--- src/rtl/freq_counter_mc.sv ---
// Multi-channel reciprocal frequency counter with a Wishbone register interface.
// Define FC_TIMEOUT_EN to add the TIMEOUT register (0x3) and per-channel watchdogs.

module freq_counter_mc_chan #(
  parameter int COUNT_W     = 32,
  parameter int GATE_W      = 16,
  parameter int SYNC_STAGES = 2
) (
  input  logic               clk_i,
  input  logic               rst_ni,
  input  logic               sig_i,
  input  logic               start_i,
  input  logic               abort_i,
  input  logic [GATE_W-1:0]  gate_i,
  input  logic               clr_done_i,
  input  logic               clr_ovf_i,
`ifdef FC_TIMEOUT_EN
  input  logic [31:0]        tmo_lim_i,
  input  logic               clr_tmo_i,
  output logic               tmo_o,
`endif
  output logic               busy_o,
  output logic               done_o,
  output logic               ovf_o,
  output logic [COUNT_W-1:0] count_o
);
  typedef enum logic [1:0] {IDLE, ARM, MEAS} state_e;

  localparam logic [COUNT_W-1:0] CNT_MAX  = '1;
  localparam logic [COUNT_W-1:0] CNT_ONE  = COUNT_W'(1);
  localparam logic [GATE_W-1:0]  GATE_ONE = GATE_W'(1);

  state_e                 st_q, st_d;
  logic [SYNC_STAGES-1:0] sync_q;
  logic                   prev_q, rise;
  logic [COUNT_W-1:0]     cnt_q, cnt_d, count_q, count_d;
  logic [GATE_W-1:0]      edges_q, edges_d, glim_q, glim_d;
  logic                   done_q, done_d, ovf_q, ovf_d;
`ifdef FC_TIMEOUT_EN
  logic [31:0]            wd_q, wd_d, wd_inc;
  logic                   tmo_q, tmo_d;
  assign wd_inc = wd_q + 32'd1;
`endif

  assign rise = sync_q[SYNC_STAGES-1] & ~prev_q;

  always_comb begin
    st_d    = st_q;
    cnt_d   = cnt_q;
    edges_d = edges_q;
    glim_d  = glim_q;
    count_d = count_q;
    done_d  = done_q & ~clr_done_i;
    ovf_d   = ovf_q & ~clr_ovf_i;
    unique case (st_q)
      IDLE: if (start_i) begin
        st_d    = ARM;
        cnt_d   = '0;
        edges_d = '0;
        done_d  = 1'b0;
        ovf_d   = 1'b0;
      end
      ARM: if (abort_i) st_d = IDLE;
        else if (rise) begin
          st_d    = MEAS;
          cnt_d   = '0;
          edges_d = '0;
          glim_d  = (gate_i == '0) ? GATE_ONE : gate_i;
        end
      MEAS: if (abort_i) st_d = IDLE;
        else begin
          // cnt holds cycles since the opening edge minus one; the closing edge adds it back
          if (cnt_q == CNT_MAX) ovf_d = 1'b1;
          else cnt_d = cnt_q + CNT_ONE;
          if (rise) begin
            if (edges_q + GATE_ONE == glim_q) begin
              st_d    = IDLE;
              done_d  = 1'b1;
              count_d = (cnt_q == CNT_MAX) ? CNT_MAX : cnt_q + CNT_ONE;
            end else edges_d = edges_q + GATE_ONE;
          end
        end
      default: st_d = IDLE;
    endcase
`ifdef FC_TIMEOUT_EN
    wd_d  = wd_q;
    tmo_d = tmo_q & ~clr_tmo_i;
    if (st_q == IDLE) begin
      wd_d = '0;
      if (start_i) tmo_d = 1'b0;
    end else if (!abort_i) begin
      if (rise) wd_d = '0;
      else begin
        wd_d = wd_inc;
        if (tmo_lim_i != '0 && wd_inc == tmo_lim_i) begin
          st_d    = IDLE;
          tmo_d   = 1'b1;
          done_d  = 1'b1;
          count_d = '0;
        end
      end
    end
`endif
  end

  always_ff @(posedge clk_i) begin
    if (!rst_ni) begin
      st_q    <= IDLE;
      sync_q  <= '0;
      prev_q  <= 1'b0;
      cnt_q   <= '0;
      edges_q <= '0;
      glim_q  <= GATE_ONE;
      count_q <= '0;
      done_q  <= 1'b0;
      ovf_q   <= 1'b0;
`ifdef FC_TIMEOUT_EN
      wd_q    <= '0;
      tmo_q   <= 1'b0;
`endif
    end else begin
      st_q    <= st_d;
      sync_q  <= {sync_q[SYNC_STAGES-2:0], sig_i};
      prev_q  <= sync_q[SYNC_STAGES-1];
      cnt_q   <= cnt_d;
      edges_q <= edges_d;
      glim_q  <= glim_d;
      count_q <= count_d;
      done_q  <= done_d;
      ovf_q   <= ovf_d;
`ifdef FC_TIMEOUT_EN
      wd_q    <= wd_d;
      tmo_q   <= tmo_d;
`endif
    end
  end

  assign busy_o  = (st_q != IDLE);
  assign done_o  = done_q;
  assign ovf_o   = ovf_q;
  assign count_o = count_q;
`ifdef FC_TIMEOUT_EN
  assign tmo_o   = tmo_q;
`endif
endmodule

module freq_counter_mc #(
  parameter int CHANNELS    = 4,
  parameter int COUNT_W     = 32,
  parameter int GATE_W      = 16,
  parameter int SYNC_STAGES = 2
) (
  input  logic                clk_i,
  input  logic                ext_rst_i,
  input  logic [31:0]         addr_i,
  input  logic [31:0]         dat_i,
  input  logic                we_i,
  input  logic [3:0]          sel_i,
  input  logic                cyc_i,
  input  logic                stb_i,
  input  logic [CHANNELS-1:0] signal_i,
  output logic [31:0]         dat_o,
  output logic                ack_o,
  output logic                err_o,
  output logic [CHANNELS-1:0] busy_o,
  output logic                irq_o
);
  typedef struct packed {
    logic        we;
    logic [31:0] addr;
    logic [31:0] wdat;
  } wb_req_t;

  typedef struct packed {
    logic        ack;
    logic        err;
    logic [31:0] dat;
  } wb_rsp_t;

`ifdef FC_TIMEOUT_EN
  localparam bit HAS_TMO = 1'b1;
  logic [31:0] timeout_q, timeout_d;
`else
  localparam bit HAS_TMO = 1'b0;
`endif

  wb_req_t                          req;
  wb_rsp_t                          rsp_q, rsp_d;
  logic                             acc, is_cnt, bad, wr, wr_ctrl, wr_stat;
  logic [31:0]                      rdata;
  logic [GATE_W-1:0]                gate_q, gate_d;
  logic [CHANNELS-1:0]              busy_v, done_v, ovf_v, tmo_v;
  logic [CHANNELS-1:0][COUNT_W-1:0] count_v;
  logic                             unused_bits;

  assign unused_bits = ^{sel_i, dat_i};
  assign req = '{we: we_i, addr: addr_i, wdat: dat_i};
  // ack/err high blocks a new access, so every response is exactly one cycle
  assign acc = cyc_i & stb_i & ~rsp_q.ack & ~rsp_q.err;

  always_comb begin
    is_cnt = 1'b0;
    for (int c = 0; c < CHANNELS; c++)
      if (req.addr == 32'(4 + c)) is_cnt = 1'b1;
    bad = !(is_cnt || req.addr < 32'd3 || (HAS_TMO && req.addr == 32'd3)) ||
          (req.we && is_cnt);
    rdata = '0;
    case (req.addr)
      32'd0: rdata = 32'(busy_v);
      32'd1: rdata = {8'h00, 8'(tmo_v), 8'(ovf_v), 8'(done_v)};
      32'd2: rdata = 32'(gate_q);
`ifdef FC_TIMEOUT_EN
      32'd3: rdata = timeout_q;
`endif
      default:
        for (int c = 0; c < CHANNELS; c++)
          if (req.addr == 32'(4 + c)) rdata = 32'(count_v[c]);
    endcase
  end

  assign wr      = acc & req.we & ~bad;
  assign wr_ctrl = wr & (req.addr == 32'd0);
  assign wr_stat = wr & (req.addr == 32'd1);

  always_comb begin
    rsp_d.ack = acc & ~bad;
    rsp_d.err = acc & bad;
    rsp_d.dat = (acc & ~req.we & ~bad) ? rdata : '0;
    gate_d    = (wr && req.addr == 32'd2) ? req.wdat[GATE_W-1:0] : gate_q;
`ifdef FC_TIMEOUT_EN
    timeout_d = (wr && req.addr == 32'd3) ? req.wdat : timeout_q;
`endif
  end

  always_ff @(posedge clk_i) begin
    if (!ext_rst_i) begin
      rsp_q     <= '0;
      gate_q    <= GATE_W'(1);
`ifdef FC_TIMEOUT_EN
      timeout_q <= '0;
`endif
    end else begin
      rsp_q     <= rsp_d;
      gate_q    <= gate_d;
`ifdef FC_TIMEOUT_EN
      timeout_q <= timeout_d;
`endif
    end
  end

  for (genvar c = 0; c < CHANNELS; c++) begin : g_ch
    freq_counter_mc_chan #(
      .COUNT_W(COUNT_W), .GATE_W(GATE_W), .SYNC_STAGES(SYNC_STAGES)
    ) u_chan (
      .clk_i      (clk_i),
      .rst_ni     (ext_rst_i),
      .sig_i      (signal_i[c]),
      .start_i    (wr_ctrl & req.wdat[c]),
      .abort_i    (wr_ctrl & ~req.wdat[c]),
      .gate_i     (gate_q),
      .clr_done_i (wr_stat & req.wdat[c]),
      .clr_ovf_i  (wr_stat & req.wdat[8+c]),
`ifdef FC_TIMEOUT_EN
      .tmo_lim_i  (timeout_q),
      .clr_tmo_i  (wr_stat & req.wdat[16+c]),
      .tmo_o      (tmo_v[c]),
`endif
      .busy_o     (busy_v[c]),
      .done_o     (done_v[c]),
      .ovf_o      (ovf_v[c]),
      .count_o    (count_v[c])
    );
  end

`ifndef FC_TIMEOUT_EN
  assign tmo_v = '0;
`endif

  assign dat_o  = rsp_q.dat;
  assign ack_o  = rsp_q.ack;
  assign err_o  = rsp_q.err;
  assign busy_o = busy_v;
  assign irq_o  = |done_v;
endmodule

--- config.mk ---
export PLATFORM = asap7
export DESIGN_NAME = freq_counter_mc
export DESIGN_NICKNAME = d
export VERILOG_FILES = /design/src/rtl/freq_counter_mc.sv
export SDC_FILE = /design/constraint.sdc
export NUM_CORES = 1
export LEC_CHECK = 0
export BUFFER_PORTS_ARGS = -buffer_cell BUFx4_ASAP7_75t_R
export CAP_MARGIN = 20
export CORE_MARGIN = 1
export CORE_UTILIZATION = 60
export CORNER = BC
export DETAILED_ROUTE_END_ITERATION = 12
export PLACE_DENSITY = 0.8
export SLEW_MARGIN = 30
export SYNTH_ARGS = -nofsm -noshare
export SYNTH_HDL_FRONTEND = slang
export SYNTH_HIERARCHICAL = 1
export SYNTH_MINIMUM_KEEP_SIZE = 0
export SYNTH_SLANG_ARGS = --single-unit
--- constraint.sdc ---
# times in ps, capacitances in fF
create_clock -name clk_i -period 380 [get_ports clk_i]
set_input_delay 19 -clock clk_i [delete_from_list [all_inputs] [get_ports clk_i]]
set_output_delay 19 -clock clk_i [all_outputs]
set_load 5 [all_outputs]
==> summary.txt, run 1 <==
Run status
  – Status: finished, final reports clean

Timing
  – Crit share post-route: 98.7%
  – Min Clock Period, post-route: 375 ps
  – RSZ-0062 raised after global routing: false
  – Relative slew margins: 50.9%
  – Setup slack after layout: 5.13 ps
  – Final setup vio count: 0
  – Worst Tran Pin Value: about 160 ps
  – Max Fclk: 2670 MHz
  – Slew Viols, Final: 0
  – Final number of hold-violating endpoints: 0
  – Final clock skew: 9.57 ps

Global routing
  – Vias in the first global route: 26740
  – Gr ovfl total: 0
  – Gr usage total: between 10% and 20%
  – First-pass GRT wire length: about 14000 µm
  – Largest net degree at the start of global routing: 164

Power
  – Pint: around 2.7 mW
  – Maximum VDD drop: 5.78 mV
  – Switching share of total power: ~22%
  – Power per cell area: 8210 nW/µm²
  – Clock share of power: 44.0%
  – Flop pwr share: 53.0%
  – Leak Pwr: 297 nW
  – Gate power share: 3.0%
  – Sw power: 745 µW

Synthesis
  – Syn_nets: 3276
  – Distinct cell type count after synthesis: 52
  – Syn Area/Cell: around 0.13 µm²
  – Ys Warns: 36
  – Post-synth top area cell: DFFHQNx1
  – Synth area leaders: DFFHQNx1 34%, OA211x2 6.7%, INVx1 4.6%
  – Dominant synthesized flop cell: DFFHQNx1
  – FF+latch count, synth: 462
  – Synth top area share: 33.5%
  – Syn Inst Count: 3199
  – Synth async-reset ratio: 0%
  – Post-synthesis cell area: roughly 400 µm²
  – Sequential area share after synthesis: 33.5%

Die
  – Core ar.: 662 µm²
  – Row count: 95
  – Die area: a little under 800 µm²
  – Starting Density: 60.6%
  – Chip width: 27.9 µm
  – I/O Pins: 116
  – DIE HEIGHT: 27.9 µm

Placement
  – Placement Setup Slack: -0.957 ps
  – DP Cell Count: 3375
  – RD Place Congestion: 0.631
  – Detailed placement HPWL: 6540 µm
  – I/O Buffers: 95

Detailed routing
  – Post-Route WL: about 9000 µm
  – Residual DRC: 0
  – Vias: 30124
  – DR vias/cell: roughly 8.7
  – Drt pass-1 iters: 5
  – First DRT Iteration DRCs: 1094
  – Mean routed wirelength per cell: 2.61 µm
  – Final ANT Viol Nets: 0

Clocking
  – Clock-pin slew on the worst setup and hold paths: about 15 ps
  – Worst skew pair latency: 77 ps
  – CTS Buffer Depth: 3
  – H-tree levels: 1
  – Clk sinks: ~460
  – Cts bufs inserted: 25
  – TritonCTS clock tree: built
  – CTS root buf: BUFx8

Finish
  – Final nets: 3301
  – Area delta synth->final: 4.92%
  – Fin cells: 3479
  – Filler cells: 3185
  – Fin util: 63.6%
  – N_diodes: 0
  – Most frequent cells in the layout: 462 x DFFHQNx1, 426 x INVx1, 231 x OA211x2
  – Share of layout cells above drive strength 1: 33.0%
  – Most common cell after layout, fill and taps aside: DFFHQNx1

Setup path
  – Critical Path Max Stage Delay: 53 ps
  – Slowest cell on the critical path: OR5x1
  – Worst path required time: 441 ps
  – CP Capture Type: flop
  – Startpoint Class: flop
  – R2R Setup Slk: 5 ps
  – Crit path cell chain: OR5x1 -> BUFx6f -> OR3x1 -> XNOR2x2 -> OR3x1 -> OR4x2 -> NOR2x2 -> OA211x2
  – CP dominant cell by count: OR3x1
  – WP data arrival: about 440 ps
  – Crit Path Max Fanout: 31
  – Crit path kind: flop to flop

Hold path
  – Worst min path class: primary input to flop

Job
  – Max_cap viols: 0
==> critical path: cells and delay by family (launching register included) <==
family / cells / cell delay (ps)
buf+inv: 1 / 27
xor+xnor: 1 / 28
flops: 1 / 47
simple gates: 5 / 203
compound gates: 1 / 33
==> flip-flops by register name, indices dropped and copies added (netlist names), 8 cells and up <==
name	count
dat_o	32
g_ch.u_chan/edges_q	64
g_ch.u_chan/sync_q	8
g_ch.u_chan/st_q	8
gate_q	16
g_ch.u_chan/count_o	128
g_ch.u_chan/cnt_q	128
g_ch.u_chan/glim_q	64
==> power groups by stage <==
stage | logic [mW] | clock network [mW] | registers [mW]
finish | 0.102 | 1.52 | 1.83
global route | 0.106 | 1.57 | 1.83
CTS | 0.0998 | 1.52 | 1.83
detailed placement | 0.0865 | 0 | 1.90
global placement | 0.0859 | 0 | 1.90
floorplan | 0.0599 | 0 | 1.90
==> per-stage QoR <==
step	TNS (ps)	hold slack (ps)	cell area (µm²)	total power [mW]
after floorplan	0	13.6	402	1.96
final	0	4.55	421	3.46
after global routing	0	0.722	421	3.51
after CTS	0	1.09	421	3.46
after global placement	0	33.4	405	1.98
after detailed placement	-2.86	33.7	405	1.98
==> cell type report <==
cell class              instances  area, µm²  area share [%]
multi-input cells            2066        227            53.8
clock buffers                  36       10.9            2.59
clock inverters                 8      0.773           0.183
inverters                     426       18.6            4.42
well taps                     238       6.94            1.65
repair buffers                243       22.6            5.37
flip-flops and latches        462        135            32.0
==> cell usage after synthesis, types with 95 or more instances <==
cell type    n
XNOR2x2    110
OR3x1      122
AO32x1     105
OA21x2      95
INVx1      426
BUFx2      173
AND3x1     159
NOR2x1     107
AO21x1     155
OR4x1      155
NAND2x1    131
AND2x2     132
DFFHQNx1   462
OA211x2    231
==> final timing paths <==
path / from / endpoint / cells after the start
setup reg to reg: g_ch[0].u_chan/edges_q[3] / g_ch[0].u_chan/count_o[18] / 8
setup / recovery: g_ch[0].u_chan/edges_q[3] / g_ch[0].u_chan/count_o[18] / 8
hold reg to reg: g_ch[3].u_chan/sync_q[0] / g_ch[3].u_chan/sync_q[1] / 1
hold / removal: dat_i[3] / gate_q[3] / 5
==> logic make-up after synthesis <==
logic type,count (synthesis),share of synthesized area (%)
buf+inv,671,9.99
compound gates,812,23.9
flops,462,33.5
simple gates,1082,25.7
xor+xnor,172,6.89
==> timing repair <==
item,in CTS,in global routing
hold buffers,59,0
endpoints found under the hold margin,50,0
gates resized for setup,0,0
setup buffers,0,0
==> per-layer routing <==
| layer | track usage, % | wire (µm) |
|---|---|---|
| M2 | 32.9 | 3280 |
| M3 | 28.5 | 4510 |
| M4 | 2.73 | 1120 |
| M5 | 1.67 | 184 |
| M6 | 0 | 0 |
| M7 | 0 | 0 |
(Power assumes the default switching activity.)
==> run 2: changes to the inputs <==
==> constraint.sdc (replaced) <==
# times in ps, capacitances in fF
create_clock -name clk_i -period 370 [get_ports clk_i]
set_input_delay 18.5 -clock clk_i [delete_from_list [all_inputs] [get_ports clk_i]]
set_output_delay 18.5 -clock clk_i [all_outputs]
set_load 5 [all_outputs]
==> summary.txt, run 2 (synthesis results as in run 1) <==
Die
  – I/O Pins: 116
  – Starting Density: 60.6%
  – Core ar.: 662 µm²
  – Row count: 95
  – Chip width: ~28 µm
  – Die area: between 700 and 800 µm²
  – DIE HEIGHT: 27.9 µm

Timing
  – Max Fclk: 2790 MHz
  – RSZ-0062 raised after global routing: false
  – Worst Tran Pin Value: between 150 and 200 ps
  – Setup slack after layout: ~12 ps
  – TNS Setup: 0 ps
  – Crit share post-route: 96.7%
  – Relative slew margins: 42.8%
  – Slew Viols, Final: 0
  – Final setup vio count: 0
  – Final clock skew: around 9.8 ps
  – Final number of hold-violating endpoints: 0
  – Min Clock Period, post-route: 358 ps

Detailed routing
  – Vias: 30312
  – Mean routed wirelength per cell: 2.61 µm
  – Residual DRC: 0
  – First DRT Iteration DRCs: 1102
  – Drt pass-1 iters: 4
  – Final ANT Viol Nets: 0
  – DR vias/cell: 8.70
  – Post-Route WL: 9090 µm

Finish
  – Post-route cell area: 421 µm²
  – Final nets: 3305
  – Fin cells: 3485
  – Most frequent cells in the layout: 462 x DFFHQNx1, 426 x INVx1, 231 x OA211x2
  – Most common cell after layout, fill and taps aside: DFFHQNx1
  – N_diodes: 0
  – Share of layout cells above drive strength 1: 33.2%
  – Area delta synth->final: 4.89%

Setup path
  – Critical path depth in cells: 8
  – R2R depth: 8
  – Crit path kind: flop to flop
  – Worst path required time: roughly 430 ps
  – Crit-path leading delay family: simple AND/OR/NAND/NOR gates
  – CP Capture Type: flop
  – Crit Path Max Fanout: 17
  – Buffers plus inverters on the worst setup path: 1
  – Critical Path Max Stage Delay: 62 ps
  – CP dominant cell by count: OR3x2
  – WP data arrival: 422 ps
  – Slowest cell on the critical path: AND5x1
  – Crit path cell chain: OR4x2 -> OR3x2 -> OR3x2 -> XNOR2x2 -> AND5x1 -> BUFx3 -> AND3x1 -> AOI221x1
  – Startpoint Class: flop

Global routing
  – Largest net degree at the start of global routing: 155
  – Gr ovfl total: 0
  – Vias in the first global route: 26824
  – First-pass GRT wire length: about 14000 µm
  – Gr usage total: 13.5%

Clocking
  – CTS Buffer Depth: 3
  – Clk sinks: 462
  – Worst skew pair latency: just under 80 ps
  – Cts bufs inserted: 25
  – H-tree levels: 1
  – CTS root buf: BUFx8
  – TritonCTS clock tree: built
  – # resized after CTS: 0
  – Clock-pin slew on the worst setup and hold paths: 15 ps

Run status
  – Status: finished, final reports clean

Hold path
  – Worst min path class: primary input to flop
  – WHS Path Cells: 6

Power
  – Leak Pwr: 297 nW
  – Maximum VDD drop: between 6 and 7 mV
  – Power per cell area: approximately 8400 nW/µm²

Placement
  – I/O Buffers: 95
  – Detailed placement HPWL: roughly 6500 µm
  – Placement Setup Slack: ~7.9 ps
  – RD Place Congestion: about 0.63
  – DP Cell Count: approximately 3400
  – Placed Area: 405 µm²

Job
  – Max_cap viols: 0
run 2: cell type report:
type / instances / area, µm²
fill: 3196 / 241
multi-input combinational: 2066 / 227
sequential: 462 / 135
timing repair buffer: 247 / 22.8
inverter: 426 / 18.6
clock buffer: 40 / 10.8
tap: 238 / 6.94
clock inverter: 6 / 0.569
run 2: metal layers:
metal / GRT usage, % / routed length [µm] / vias to the layer above
M5: 2.06 / 206 / 8
M4: 3.18 / 1120 / 196
M3: 27.9 / 4460 / 2341
M7: 0 / 0 / -
M6: 0 / 3 / 2
M2: 32.3 / 3300 / 16326
M1: - / - / 11439
run 2: where the power goes:
| group | switching [mW] | internal, mW | total (mW) |
|---|---|---|---|
| Sequential | 0.00123 | 1.88 | 1.88 |
| Clock | 0.702 | 0.833 | 1.54 |
| Combinational | 0.0625 | 0.0429 | 0.106 |
run 2: final timing paths:
kind / start / to / slack, ps
worst min register to register: g_ch[3].u_chan/sync_q[0] / g_ch[3].u_chan/sync_q[1] / 34
worst max register to register: g_ch[3].u_chan/edges_q[4] / g_ch[3].u_chan/count_o[4] / 12
worst min-delay path: dat_i[8] / g_ch[0].u_chan/ovf_o / 6
worst max-delay path: g_ch[3].u_chan/edges_q[4] / g_ch[3].u_chan/count_o[4] / 12
run 2: what timing repair did:
action / in CTS / in global routing
hold buffers: 61 / 0
endpoints found under the hold margin: 37 / 0
setup buffers: 0 / 0
run 2: stage by stage:
| step | total power, mW | util, % | hold WS (ps) |
|---|---|---|---|
| after floorplan | 2.01 | - | 13.1 |
| after global placement | 2.04 | 61.2 | 33.8 |
| after detailed placement | 2.04 | 61.2 | 33.3 |
| after CTS | 3.52 | 63.6 | 0.307 |
| after global routing | 3.57 | 63.6 | 3.24 |
| final | 3.52 | 63.6 | 6.21 |
run 2: worst min-delay path, cell delays in order:
cell and delay, ps:
BUFx2 11, BUFx4 17, BUFx2 14, AND2x2 14
OR3x1 12, AOI21x1 8
==> run 3: changes to the inputs <==
--- a/config.mk
+++ b/config.mk
@@ -8,10 +8,10 @@
 export BUFFER_PORTS_ARGS = -buffer_cell BUFx4_ASAP7_75t_R
 export CAP_MARGIN = 20
 export CORE_MARGIN = 1
-export CORE_UTILIZATION = 60
+export CORE_UTILIZATION = 50
 export CORNER = BC
 export DETAILED_ROUTE_END_ITERATION = 12
-export PLACE_DENSITY = 0.8
+export PLACE_DENSITY = 0.69
 export SLEW_MARGIN = 30
 export SYNTH_ARGS = -nofsm -noshare
 export SYNTH_HDL_FRONTEND = slang
==> summary.txt, run 3 (synthesis results as in run 1) <==
Placement
  – I/O Buffers: 95
  – RD Place Congestion: 0.608
  – Placement Setup Slack: -5.46 ps
  – Detailed placement HPWL: 6840 µm

Timing
  – Slew Viols, Final: 0
  – RSZ-0062 raised after global routing: false
  – Relative slew margins: 46.4%
  – Final setup vio count: 0
  – Final clock skew: 8.94 ps
  – Setup slack after layout: 9.91 ps
  – Crit share post-route: 97.3%
  – Worst Tran Pin Value: 172 ps
  – Final number of hold-violating endpoints: 0
  – Max Fclk: 2780 MHz
  – Min Clock Period, post-route: ~360 ps

Finish
  – Share of layout cells above drive strength 1: 33.2%
  – Final nets: about 3300
  – Area delta synth->final: 4.83%
  – Most frequent cells in the layout: 462 x DFFHQNx1, 426 x INVx1, 231 x OA211x2
  – N_diodes: 0
  – Most common cell after layout, fill and taps aside: DFFHQNx1

Die
  – Row count: 104
  – I/O Pins: about 120
  – DIE HEIGHT: 30.3 µm
  – Chip width: a little over 30 µm
  – Starting Density: 50.5%
  – Core ar.: 795 µm²
  – Die area: 920 µm²

Detailed routing
  – Mean routed wirelength per cell: 2.69 µm
  – Final ANT Viol Nets: 0
  – Drt pass-1 iters: 4
  – Vias: 30073
  – Residual DRC: 0
  – First DRT Iteration DRCs: 940
  – DR vias/cell: 8.57
  – Post-Route WL: approximately 9400 µm

Power
  – Final Total Pwr: 3.43 mW
  – Leak Pwr: 296 nW
  – Maximum VDD drop: 4.92 mV
  – Power per cell area: 8160 nW/µm²

Clocking
  – CTS Buffer Depth: 3
  – # resized after CTS: 0
  – Clk sinks: 462
  – Worst skew pair latency: 77 ps
  – H-tree levels: 1
  – Clock-pin slew on the worst setup and hold paths: 15 ps
  – TritonCTS clock tree: built
  – CTS root buf: BUFx8
  – Cts bufs inserted: 26

Global routing
  – Gr usage total: 11.8%
  – Most used routing layer in global routing: M2
  – GR Util M2: 28.8%
  – Largest net degree at the start of global routing: 84
  – Gr ovfl total: 0
  – M4 GRT Util: 2.57%
  – First-pass GRT wire length: 14300 µm
  – Vias in the first global route: 26478
  – M3 Usage GRT: 23.9%

Run status
  – Status: finished, final reports clean

Setup path
  – Crit path kind: flop to flop
  – Worst path required time: 432 ps
  – WP data arrival: 422 ps
  – CP Capture Type: flop
  – Crit Path Max Fanout: 31
  – Startpoint Class: flop

Hold path
  – Worst min path class: primary input to flop

Job
  – Max_cap viols: 0
run 3: cell count changes in the layout (fill, tap and decap cells not counted), moves of 2 or more:
cell,change
BUFx12,-2
BUFx24,-3
BUFx3,+2
BUFx6f,+2
INVx5,+2
run 3: power breakdown:
| group | internal, mW | switching, mW | total (mW) |
|---|---|---|---|
| clock network | 0.740 | 0.706 | 1.45 |
| registers | 1.88 | 0.00124 | 1.88 |
| logic | 0.0421 | 0.0637 | 0.106 |
| total | 2.66 | 0.771 | 3.43 |
run 3: what timing repair did:
item | in CTS | in global routing
hold endpoints to repair | 56 | 0
hold buffers | 59 | 0
setup buffers | 0 | 0
run 3: metal layers:
metal	up-vias	wire length (µm)
M7	-	5
M6	2	1
M5	4	213
M4	197	988
M3	1983	4560
M2	16444	3660
M1	11443	-
run 3: metrics by stage:
step / area (µm²) / hold slack [ps] / cells / util [%] / setup TNS (ps)
floorplan: 402 / 13.1 / 3199 / - / 0
finish: 421 / 4.81 / 3509 / 53.0 / 0
detailed placement: 406 / 33.7 / 3404 / 51.1 / -22.3
global route: 421 / 2.67 / 3509 / 53.0 / 0
CTS: 421 / 0.356 / 3509 / 53.0 / 0
global placement: 406 / 33.9 / 3404 / 51.1 / -4.28
run 3: cell type report:
class / count / area (µm²)
clock inverters: 9 / 0.816
well taps: 261 / 7.61
inverters: 426 / 18.6
fillers: 3901 / 374
repair buffers: 248 / 22.8
multi-input cells: 2066 / 227
flip-flops and latches: 462 / 135
clock buffers: 37 / 9.61
run 3: path summary, 6_finish.rpt:
| path | from | to | slack (ps) | cells past startpoint |
|---|---|---|---|---|
| max | g_ch[0].u_chan/edges_q[3] | g_ch[0].u_chan/count_o[21] | 10 | 8 |
| min | dat_i[2] | g_ch[2].u_chan/done_o | 5 | 6 |
| max reg2reg | g_ch[0].u_chan/edges_q[3] | g_ch[0].u_chan/count_o[21] | 10 | 8 |
| min reg2reg | g_ch[3].u_chan/sync_q[0] | g_ch[3].u_chan/sync_q[1] | 30 | 1 |
run 3: critical path: stages (launching register included):
cell and delay (ps):
DFFHQNx1 46, OR5x1 50, BUFx6f 26, OR3x1 34, XNOR2x2 27, OR3x1 20, OR4x2 44, NOR2x2 46
OA211x2 32
